`src/rtl/fb_pkg.sv`:
```
// Shared frame-buffer definitions: bus widths, arbiter state encoding and
// the pixel-pair word layout used by the scan controller and image loader.
package fb_pkg;

  localparam int FB_DATA_WIDTH = 48;
  localparam int FB_ADDR_WIDTH = 15;
  localparam int STARVE_CNT_W  = 8;

  // Operation issued to the RAM in the current cycle.
  typedef enum logic [1:0] {
    ARB_IDLE = 2'd0,
    ARB_RD   = 2'd1,
    ARB_WR   = 2'd2
  } arb_state_t;

  // Pixel-pair word: pixel 0 in the low 24 bits, pixel 1 above it;
  // within a pixel the channels run B (low byte), G, R (high byte).
  localparam int PIX_BITS = 24;
  localparam int CH_BITS  = 8;
  localparam int PIX0_LSB = 0;
  localparam int PIX1_LSB = 24;
  localparam int CH_B_OFS = 0;
  localparam int CH_G_OFS = 8;
  localparam int CH_R_OFS = 16;

  function automatic logic [FB_DATA_WIDTH-1:0] pack_pixel_pair(
    input logic [PIX_BITS-1:0] pix0,
    input logic [PIX_BITS-1:0] pix1
  );
    return {pix1, pix0};
  endfunction

endpackage

```
`src/rtl/fb_arbiter_if.sv`:
```
// Requester and RAM-side signal bundle of the frame-buffer arbiter.
// slave = arbiter side, master = requesters plus RAM macro.
interface fb_arbiter_if
  import fb_pkg::*;
#(
  parameter int DATA_WIDTH = FB_DATA_WIDTH,
  parameter int ADDR_WIDTH = FB_ADDR_WIDTH
);

  logic                    rd_req;
  logic [ADDR_WIDTH-1:0]   rd_addr;
  logic                    rd_gnt;
  logic                    rd_valid;
  logic [DATA_WIDTH-1:0]   rd_data;
  logic                    wr_req;
  logic [ADDR_WIDTH-1:0]   wr_addr;
  logic [DATA_WIDTH-1:0]   wr_data;
  logic                    wr_gnt;
  logic [ADDR_WIDTH-1:0]   ram_addr;
  logic [DATA_WIDTH-1:0]   ram_wdata;
  logic                    ram_we;
  logic [DATA_WIDTH-1:0]   ram_rdata;
  logic [STARVE_CNT_W-1:0] starve_cnt;

  modport slave (
    input  rd_req, rd_addr, wr_req, wr_addr, wr_data, ram_rdata,
    output rd_gnt, rd_valid, rd_data, wr_gnt, ram_addr, ram_wdata, ram_we, starve_cnt
  );

  modport master (
    output rd_req, rd_addr, wr_req, wr_addr, wr_data, ram_rdata,
    input  rd_gnt, rd_valid, rd_data, wr_gnt, ram_addr, ram_wdata, ram_we, starve_cnt
  );

endinterface

```
`src/rtl/fb_arb_grant.sv`:
```
// Combinational grant decision: reads win unless a starved write is forced.
// The forced-write rule exists only when FB_ARB_STARVE_EN is defined.
module fb_arb_grant
  import fb_pkg::*;
#(
  parameter int WR_STARVE_MAX = 8
) (
  input  logic                    rd_req,
  input  logic                    wr_req,
  input  logic [STARVE_CNT_W-1:0] starve_cnt,
  output logic                    rd_gnt,
  output logic                    wr_gnt
);

  localparam logic [STARVE_CNT_W-1:0] STARVE_MAX = STARVE_CNT_W'(WR_STARVE_MAX);

  logic force_wr;

`ifdef FB_ARB_STARVE_EN
  assign force_wr = wr_req && (starve_cnt >= STARVE_MAX);
`else
  // Strict read priority: the count and threshold have no effect here.
  logic unused_starve;
  assign unused_starve = ^{starve_cnt, STARVE_MAX};
  assign force_wr      = 1'b0;
`endif

  always_comb begin
    // NOTE: both outputs get a default before any branch, so no path leaves
    // them unassigned and no latch is inferred.
    rd_gnt = 1'b0;
    wr_gnt = 1'b0;
    if (force_wr)    wr_gnt = 1'b1;
    else if (rd_req) rd_gnt = 1'b1;
    else if (wr_req) wr_gnt = 1'b1;
  end

endmodule

```
`src/rtl/fb_arbiter.sv`:
```
// Single-port frame-buffer RAM arbiter: read priority with a bounded write
// starvation interval (define FB_ARB_STARVE_EN to enable forced writes).
module fb_arbiter
  import fb_pkg::*;
#(
  parameter int WR_STARVE_MAX = 8
) (
  input logic         clk_in,
  input logic         rst,
  fb_arbiter_if.slave bus
);

  arb_state_t              state;
  arb_state_t              state_next;
  logic                    rd_gnt_raw;
  logic                    wr_gnt_raw;
  logic                    rd_gnt;
  logic                    wr_gnt;
  logic                    rd_valid_q;
  logic [STARVE_CNT_W-1:0] starve_cnt;

  fb_arb_grant #(
    .WR_STARVE_MAX(WR_STARVE_MAX)
  ) u_grant (
    .rd_req    (bus.rd_req),
    .wr_req    (bus.wr_req),
    .starve_cnt(starve_cnt),
    .rd_gnt    (rd_gnt_raw),
    .wr_gnt    (wr_gnt_raw)
  );

  // Nothing is granted while reset is held, so no transfer is lost silently.
  assign rd_gnt = rd_gnt_raw & ~rst;
  assign wr_gnt = wr_gnt_raw & ~rst;

  always_comb begin
    state_next = ARB_IDLE;
    if (rd_gnt)      state_next = ARB_RD;
    else if (wr_gnt) state_next = ARB_WR;
  end

  // NOTE: clocked blocks use non-blocking assignments so every register
  // samples the values present before the edge, independent of block order.
  always_ff @(posedge clk_in) begin
    if (rst) state <= ARB_IDLE;
    else     state <= state_next;
  end

  // The state register doubles as the RAM command stage: ARB_RD marks the
  // first rd_valid stage, ARB_WR is the registered write enable.
  always_ff @(posedge clk_in) begin
    if (rst) rd_valid_q <= 1'b0;
    else     rd_valid_q <= (state == ARB_RD);
  end

  always_ff @(posedge clk_in) begin
    if (rst) begin
      bus.ram_addr  <= '0;
      bus.ram_wdata <= '0;
    end else if (rd_gnt) begin
      bus.ram_addr  <= bus.rd_addr;
    end else if (wr_gnt) begin
      bus.ram_addr  <= bus.wr_addr;
      bus.ram_wdata <= bus.wr_data;
    end
  end

`ifdef FB_ARB_STARVE_EN
  always_ff @(posedge clk_in) begin
    if (rst || !bus.wr_req || wr_gnt)      starve_cnt <= '0;
    else if (starve_cnt != '1)             starve_cnt <= starve_cnt + 1'b1;
  end
`else
  assign starve_cnt = '0;
`endif

  assign bus.ram_we     = (state == ARB_WR);
  assign bus.rd_gnt     = rd_gnt;
  assign bus.wr_gnt     = wr_gnt;
  assign bus.rd_valid   = rd_valid_q;
  assign bus.rd_data    = bus.ram_rdata;
  assign bus.starve_cnt = starve_cnt;

endmodule

```
`src/flat_wrapper.sv`:
```
// flat-port wrapper written by rule: the top's interface ports become plain ports
module fb_arbiter_flat import fb_pkg::*;
#(
  parameter int WR_STARVE_MAX = 8
)
  (clk_in, rst, bus_rd_req, bus_rd_addr, bus_wr_req, bus_wr_addr, bus_wr_data, bus_ram_rdata, bus_rd_gnt, bus_rd_valid, bus_rd_data, bus_wr_gnt, bus_ram_addr, bus_ram_wdata, bus_ram_we, bus_starve_cnt);
  fb_arbiter_if bus_i ();
  input logic clk_in;
  input logic rst;
  input wire logic [$bits(bus_i.rd_req)-1:0] bus_rd_req;
  input wire logic [$bits(bus_i.rd_addr)-1:0] bus_rd_addr;
  input wire logic [$bits(bus_i.wr_req)-1:0] bus_wr_req;
  input wire logic [$bits(bus_i.wr_addr)-1:0] bus_wr_addr;
  input wire logic [$bits(bus_i.wr_data)-1:0] bus_wr_data;
  input wire logic [$bits(bus_i.ram_rdata)-1:0] bus_ram_rdata;
  output wire logic [$bits(bus_i.rd_gnt)-1:0] bus_rd_gnt;
  output wire logic [$bits(bus_i.rd_valid)-1:0] bus_rd_valid;
  output wire logic [$bits(bus_i.rd_data)-1:0] bus_rd_data;
  output wire logic [$bits(bus_i.wr_gnt)-1:0] bus_wr_gnt;
  output wire logic [$bits(bus_i.ram_addr)-1:0] bus_ram_addr;
  output wire logic [$bits(bus_i.ram_wdata)-1:0] bus_ram_wdata;
  output wire logic [$bits(bus_i.ram_we)-1:0] bus_ram_we;
  output wire logic [$bits(bus_i.starve_cnt)-1:0] bus_starve_cnt;
  assign bus_i.rd_req = bus_rd_req;
  assign bus_i.rd_addr = bus_rd_addr;
  assign bus_i.wr_req = bus_wr_req;
  assign bus_i.wr_addr = bus_wr_addr;
  assign bus_i.wr_data = bus_wr_data;
  assign bus_i.ram_rdata = bus_ram_rdata;
  assign bus_rd_gnt = bus_i.rd_gnt;
  assign bus_rd_valid = bus_i.rd_valid;
  assign bus_rd_data = bus_i.rd_data;
  assign bus_wr_gnt = bus_i.wr_gnt;
  assign bus_ram_addr = bus_i.ram_addr;
  assign bus_ram_wdata = bus_i.ram_wdata;
  assign bus_ram_we = bus_i.ram_we;
  assign bus_starve_cnt = bus_i.starve_cnt;
  fb_arbiter #(.WR_STARVE_MAX(WR_STARVE_MAX)) u_core (.clk_in(clk_in), .rst(rst), .bus(bus_i));
endmodule
```
`config.mk`:
```
export PLATFORM = asap7
export DESIGN_NAME = fb_arbiter_flat
export DESIGN_NICKNAME = d
export VERILOG_FILES = /design/src/rtl/fb_pkg.sv /design/src/rtl/fb_arbiter_if.sv /design/src/rtl/fb_arb_grant.sv /design/src/rtl/fb_arbiter.sv /design/src/flat_wrapper.sv
export SDC_FILE = /design/constraint.sdc
export NUM_CORES = 1
export LEC_CHECK = 0
export ABC_AREA = 1
export BUFFER_PORTS_ARGS = -buffer_cell BUFx4_ASAP7_75t_R
export CELL_PAD_IN_SITES_DETAIL_PLACEMENT = 1
export CELL_PAD_IN_SITES_GLOBAL_PLACEMENT = 2
export CORE_MARGIN = 0.75
export CORE_UTILIZATION = 24
export CORNER = BC
export CTS_BUF_LIST = BUFx2_ASAP7_75t_R
export DETAILED_ROUTE_END_ITERATION = 12
export HOLD_SLACK_MARGIN = 12.0
export PLACE_DENSITY_LB_ADDON = 0.15
export SETUP_SLACK_MARGIN = 20.0
export SKIP_CTS_REPAIR_TIMING = 1
export SLEW_MARGIN = 20
export SYNTH_ARGS = -nofsm -noshare
export SYNTH_HDL_FRONTEND = slang
export SYNTH_SLANG_ARGS = --single-unit
```
`constraint.sdc`:
```
# times in ps, capacitances in fF
create_clock -name clk_in -period 160 [get_ports clk_in]
set_clock_uncertainty 20 [all_clocks]
set_input_delay 24 -clock clk_in [delete_from_list [all_inputs] [get_ports clk_in]]
set_output_delay 24 -clock clk_in [all_outputs]
set_load 1 [all_outputs]
```
; Yosys cells after proc, flatten, opt, wreduce, memory -nomap -nowiden
; Cells that the tools add are included.
[classes]
reduce_logical = 3
n_eq_ne = 2
n_mux = 7
bitwise = 4
[op_table]
columns = operator, count
row1 = 15-bit 2-to-1 mux, 2
row2 = 1-bit 2-to-1 mux, 4
row3 = 1-bit bitwise AND, 2
row4 = 2-bit by 1-bit equality test with 1-bit output (second input constant), 1
row5 = 2-bit equality test (second input constant), 1
row6 = 2-bit 2-to-1 mux, 1
row7 = 1-bit NOT, 2
row8 = 2-bit AND reduction, 1
row9 = 2-bit nonzero test, 1
row10 = 2-bit OR reduction, 1
[totals]
out_inout_bits = 123
ff_bits = 66
wordCells = 21

; Longest topological paths before layout
; Gate-level depths: netlist (run 1).
[logic_depth]
ltp_word = 5
ltp_mapped = 7
depth_no_buf = 5

; Modules after synthesis
; A second synthesis (run 1) with hierarchy kept.
[unflattened]
hier_cells = 528
area_unflattened_um2 = 58.291
[modules_own_cells]
columns = mod, cells_per_inst, n_inst, seq_area_each_um2, area_each_um2
row1 = fb_arbiter, 525, 1, 19.246, 58.014
row2 = fb_arb_grant, 3, 1, 0.000, 0.277

; Worst setup path before layout (run 1)
; OpenSTA, ideal clock, no wires.
[synth_timing]
kind = input -> register
startpoint = input bus_rd_req
endpoint = register u_core.bus.ram_addr[10] (netlist name)
path_stages = 7
t_arrival_ps = 114.2
n_path_buf = 3
path_slack_ps = 11.9
required_time_ps = 126.1
path_cell_list = BUFx6f -> OA21x2 -> BUFx6f -> INVx5 -> BUFx12f -> NAND2x1 -> AOI21x1
[synth_between]
elab_chain_cells = 3
word_cells_on_any_way = 6
[synth_rtl]
columns = element, line_no
row1 = from (decl), flat_wrapper.sv:10  ; input wire logic [$bits(bus_i.rd_req)-1:0] bus_rd_req;
row2 = 1-bit 2-to-1 mux, fb_arb_grant.sv:34  ; else if (rd_req) rd_gnt = 1'b1;
row3 = 1-bit bitwise AND (on tied branches), "fb_arbiter.sv:33, fb_arbiter.sv:34"
row4 = 15-bit 2-to-1 mux or 2-bit nonzero test (tied branches), --
; Several ways; a longest one is shown, not always the timed one.
; A chain may end at the register's enable or synchronous reset.

; Worst setup path in the final report (run 1)
[layout_timing]
startpoint = register u_core.state[0]
endpoint = output bus_ram_we
[layout_between]
elab_chain_cells = 1
[layout_rtl]
columns = element, line_no
row1 = from (decl), fb_arbiter.sv:13  ; arb_state_t state;
row2 = from (signal assigned), fb_arbiter.sv:46  ; else state <= state_next;
row3 = 2-bit equality test, fb_arbiter.sv:77  ; assign bus.ram_we = (state == ARB_WR);
row4 = to (decl), flat_wrapper.sv:22  ; output wire logic [$bits(bus_i.ram_we)-1:0] bus_ram_we;
; Every way passes these cells.

==> impl_metrics.ini, run 1 <==
[yosys]
ys_warn_count = 1
synth_compound_area_share_pct = 29.8
synth-main-ff-cell = DFFHQNx1
avgSynthCellArea_sq_um = 0.107
synth.distinct_cells = 18
synth_simple_gate_area_share_pct = 6.43
ys_seq_area_share_pct = 37.9
synthAdderAreaFrac_pct = 0
synth_area_sq_um = 50.8
synth_comb_area_leader = compound AO/OA/AOI/OAI gates
synth_cells = 474
synth-async-reset-ratio_pct = 0
synth-seq-cells = 66
synthXorXnorAreaFrac_pct = 0

[sta]
fin_ws_ps = -3.14
slew_viol_final = 0
setup_viol = 1
hold_viol = 28
timing.fmax_ghz = 6.13
whs_ps = -27.3
fin_crit_ps = 163
worstMarginPinSlew_ps = 51.4
finalCritPeriodShare_pct = 102
maxSlewHeadroom_pct = 83.9
rsz0062_at_grt = true

[power_and_ir_drop]
peakVddDrop_mv = 4.72
clkPwrFrac_pct = 22.0
switchingPower_w = 0.000460
p_comb_share_pct = 32.1
switching_share_pct = 30.7
power.leakage_nw = 47.0
seqPwrFrac_pct = 45.9
p_int_w = 0.00104
p_per_area_nw_per_um2 = 18600
p_total_w = 0.00150

[route]
drtIter0Drc = 51
remaining_drc_errors = 0
via_count = 4556
avgRoutedWirePerCell_um = 1.62
vias_per_cell = 5.29
drt_wl_total_um = 1390
dr.pass1.iters = 3
ant_nets = 0

[setup_path]
crit_required_ps = 116
critPathArrivalTime_ps = 119
critical_path.slowest_cell = DFFHQNx1
crit_chain = INVx1, NOR2x1, BUFx4f
critPathBufInv = 2
cp_max_fo = 2
cp_slowest_stage_delay_ps = 38
start_kind = register
crit_type = register to output port
end_kind = output port
crit_family = flip-flops

[die]
ioPinCount = 253
rows = 53
die_w_um = 16.1
die_area_sq_um = 258
start_util_pct = 24.5
die_y_um = 16.1
core-area_sq_um = 208

[cells_and_area]
antenna_cells = 0
multi_input_area_sq_um = 18.5
final_nets = 881
drive_above_1_share_pct = 49.0
syn2layout_area_growth_pct = 58.3
final_area_sq_um = 80.5
fill_cells = 1395
seq_area_sq_um = 19.2

[status]
outcome = complete, but fails checks
violations = negative hold slack, negative setup slack

[placed_design]
dp_hpwl_um = 987
placed_cell_area_sq_um = 65.2
portBuffers = 148
preCtsSetupSlack_ps = -1.21
routabilityCongestion = 0.509

[clock_network]
cts-htree-levels = 3
clk_latency_ps = 46
cts.root.buffer_cell = BUFx2
cts_max_path_buffers = 2
cts_num_sinks = 66
clkSlewWorstSetupHoldPaths_ps = 26
cts_made_buffers = 9
cts_tree = done

[grt]
grt_max_degree = 37
grt_pass1_wl_um = 2010
grt_overflow = 0
track_usage_pct = 6.16
grt_pass1_vias = 4099

[job]
max-cap-violations = 0

[worst_hold_path]
worstHoldPathType = input pin to register
-- final timing paths --
kind	depth (start not counted)	from	endpoint	slack, ps
setup reg to reg	4	u_core.bus.ram_wdata[27]$_SDFFE_PP0P_	u_core.bus.ram_wdata[27]$_SDFFE_PP0P_	39
hold / removal	3	bus_wr_data[43]	u_core.bus.ram_wdata[43]$_SDFFE_PP0P_	-27
setup / recovery	3	u_core.state[0]$_SDFF_PP0_	bus_ram_we	-3
hold reg to reg	1	u_core.state[1]$_SDFF_PP0_	u_core.bus.rd_valid$_SDFF_PP0_	19
-- placed cells by master (no fill, tap or decap), types with 3 or more instances in the layout --
cell / instances
BUFx4f: 59
BUFx2: 153
INVx1: 137
AOI21x1: 78
BUFx4: 82
INVx2: 13
DFFHQNx1: 66
OAI21x1: 15
NAND2x1: 15
AO21x1: 48
BUFx6f: 14
INVx4: 3
TIELOx1: 8
NOR2x1: 17
BUFx3: 39
-- worst register-to-register path: cells and delay by family, from the launching register on --
family          cells  stage delay [ps]
flops               1               42
buf+inv             2               30
compound gates      2               25
-- per-layer routing --
| layer | global-route usage, % | routed length, um |
|---|---|---|
| M4 | 3.90 | 133 |
| M7 | 0 | 0 |
| M3 | 11.0 | 643 |
| M5 | 2.46 | 77 |
| M6 | 0.294 | 4 |
| M2 | 12.9 | 534 |
-- layout make-up --
type	instances	area share (%)
clock inverters	6	0.507
inverters	149	8.44
multi-input cells	178	23.0
repair buffers	339	39.1
well taps	106	3.84
tie cells	8	0.435
clock buffers	9	0.815
flip-flops and latches	66	23.9
-- registers in the layout (all words and copies together) (netlist names) --
name                  flops
u_core.state              2
u_core.bus.rd_valid       1
u_core.bus.ram_addr      15
u_core.bus.ram_wdata     48
-- kinds of logic (layout without fill, tap and decap cells) --
logic type,Yosys count,after routing
buf+inv,229,503
compound gates,142,142
flops,66,66
simple gates,36,36
other cells,1,8
-- cell usage after synthesis (2+ instances only) --
cell,count,share of area (%)
NAND2x2,2,0.57
INVx2,2,0.23
BUFx2,72,10
AOI21x1,78,18
BUFx6f,6,1.7
NAND2x1,15,2.6
AO21x1,48,8.3
NOR2x1,18,3.1
INVx1,145,12
DFFHQNx1,66,38
OAI21x1,15,3.4
-- power groups by stage --
stage	registers (W)	logic (W)	clock network, W
6_report	0.000687	0.000481	0.000329
5_1_grt	0.000690	0.000508	0.000362
4_1_cts	0.000687	0.000370	0.000341
3_5_place_dp	0.000710	0.000369	0
3_3_place_gp	0.000710	0.000368	0
2_1_floorplan	0.000707	0.000238	0
-- stage by stage --
step           utilization, %  std cells  TNS, ps  hold slack (ps)
6_report                 38.7        861    -3.14            -27.3
5_1_grt                  38.7        861     -263            -30.9
4_1_cts                  31.9        692     -166            -31.5
3_5_place_dp             31.4        677    -13.5             20.5
3_3_place_gp             31.4        677        0             20.5
2_1_floorplan               -        481        0             5.53
(Power assumes the default switching activity.)
==> run 2: changes to the inputs <==
==> constraint.sdc (replaced) <==
# times in ps, capacitances in fF
create_clock -name clk_in -period 160 [get_ports clk_in]
set_clock_uncertainty 20 [all_clocks]
set_input_delay 0 -clock clk_in [delete_from_list [all_inputs] [get_ports clk_in]]
set_output_delay 0 -clock clk_in [all_outputs]
set_load 1 [all_outputs]
==> run 2 against run 1 <==
Against the previous run: the run ends with negative hold slack unresolved; global-route usage fell by 0.14 points; register-to-register slack about the same; die area unchanged; largest cell class unchanged.
==> impl_metrics.ini, run 2 (synthesis gave the netlist of run 1 again) <==
[clock_network]
cts_made_buffers = 9
clk_latency_ps = 46
cts.root.buffer_cell = BUFx2
cts-htree-levels = 3
cts_num_sinks = 66
clkSlewWorstSetupHoldPaths_ps = 24
cts_tree = done
cts_max_path_buffers = 2

[route]
ant_nets = 0
wl_m3_um = 630
wl_m4_um = 133
drt-m2-wl_um = 522
dr.pass1.iters = 2
drt_wl_total_um = 1370
remaining_drc_errors = 0
drtIter0Drc = 31
via_count = 4460
avgRoutedWirePerCell_um = 1.61
vias_per_cell = 5.27

[sta]
maxSlewHeadroom_pct = 66.0
tns_ps = 0
rsz0062_at_grt = true
whs_ps = -50.5
finalCritPeriodShare_pct = 86.6
slew_viol_final = 0
fin_crit_ps = 139
hold_viol = 114
worstMarginPinSlew_ps = 109
setup_viol = 0
timing.fmax_ghz = 7.22

[cells_and_area]
syn2layout_area_growth_pct = 54.6
final_cell_mix = BUFx2, INVx1, BUFx4, AOI21x1, DFFHQNx1
final_nets = 866
final_cells = 847
final_area_sq_um = 78.6
drive_above_1_share_pct = 47.9
largest-register = u_core.bus.ram_wdata
antenna_cells = 0
final_common_cell = BUFx2
largest_reg_flops = 48
reg.largest.list = u_core.bus.ram_wdata: 48 flops, u_core.bus.ram_addr: 15 flops, u_core.state: 2 flops

[power_and_ir_drop]
power.leakage_nw = 45.1
p_per_area_nw_per_um2 = 18800
peakVddDrop_mv = 4.83

[setup_path]
worstReg2RegStart = u_core.bus.ram_wdata[13]$_SDFFE_PP0P_
crit_required_ps = 140
critPathArrivalTime_ps = 119
crit_type = register to output port
end_kind = output port
cp_max_fo = 2
reg2reg_depth = 4
r2r-end = u_core.bus.ram_wdata[13]$_SDFFE_PP0P_
start_kind = register
r2r_slack_ps = 38

[placed_design]
dp.cells = 668
dp_hpwl_um = 962
placed_cell_area_sq_um = 64.3
routabilityCongestion = 0.531
portBuffers = 148

[status]
violations = negative hold slack
outcome = complete, but fails checks

[worst_hold_path]
holdCritStartpoint = bus_wr_data[30]
worstHoldEndpoint = u_core.bus.ram_wdata[30]$_SDFFE_PP0P_
worstHoldPathType = input pin to register
hold_path_depth = 3

[grt]
grt_overflow = 0
grt_pass1_vias = 4001
grt_max_degree = 58
grt_pass1_wl_um = 1950
track_usage_pct = 6.02

[die]
start_util_pct = 24.5
core-area_sq_um = 208
die_area_sq_um = 258
ioPinCount = 253
rows = 53
die_y_um = 16.1
die_w_um = 16.1

[job]
max-cap-violations = 0
run 2: cell types whose count changed in the layout (fill, tap and decap cells not counted), sizes merged:
cell / previous run / this run
INV: 155 / 154
BUF: 348 / 335
run 2: worst max path at each step:
stage                                from                                    end  slack, ps  cells past startpoint
4_1_cts        u_core.state[0]$_SDFF_PP0_                             bus_ram_we         15                      3
6_report       u_core.state[0]$_SDFF_PP0_                             bus_ram_we         21                      3
3_3_place_gp                   bus_rd_req  u_core.bus.ram_wdata[10]$_SDFFE_PP0P_         22                      6
5_1_grt        u_core.state[0]$_SDFF_PP0_                             bus_ram_we         13                      3
3_5_place_dp                   bus_rd_req   u_core.bus.ram_wdata[7]$_SDFFE_PP0P_         22                      6
2_1_floorplan                  bus_rd_req   u_core.bus.ram_addr[10]$_SDFFE_PP0P_         36                      7
run 2: worst max-delay path, stage by stage, from the launching register on:
cell and delay [ps]:
DFFHQNx1 38, INVx1 11, NOR2x1 9, BUFx4f 14
run 2: metrics by stage:
stage	hold slack, ps	utilization [%]	worst slack [ps]	power, W
detailed placement	-20.0	30.9	21.9	0.00107
global route	-54.9	37.8	12.6	0.00153
floorplan	-18.5	-	35.9	0.000941
global placement	-20.0	30.9	21.6	0.00107
finish	-50.5	37.8	21.4	0.00148
CTS	-54.9	31.5	15.0	0.00138
run 2: per-layer routing:
layer	track usage (%)	vias to the layer above	share of wire, %
M6	0.245	0	0.15
M3	10.8	235	46
M2	12.4	2211	38
M5	2.59	18	5.7
M4	3.81	142	9.7
M1	-	1854	-
M7	0	-	0
run 2: final cells by class:
class / count / area (sq um)
fill: 1417 / 129
timing repair buffer: 324 / 29.6
sequential: 66 / 19.2
multi-input combinational: 178 / 18.4
inverter: 149 / 6.77
tap: 106 / 3.09
clock buffer: 11 / 0.802
tie: 8 / 0.350
clock inverter: 5 / 0.292
run 2: where the power goes:
group	internal, W	total, W	switching [W]
Sequential	0.000666	0.000688	0.0000220
Clock	0.000100	0.000324	0.000223
Combinational	0.000267	0.000464	0.000197
Total	0.00103	0.00148	0.000442
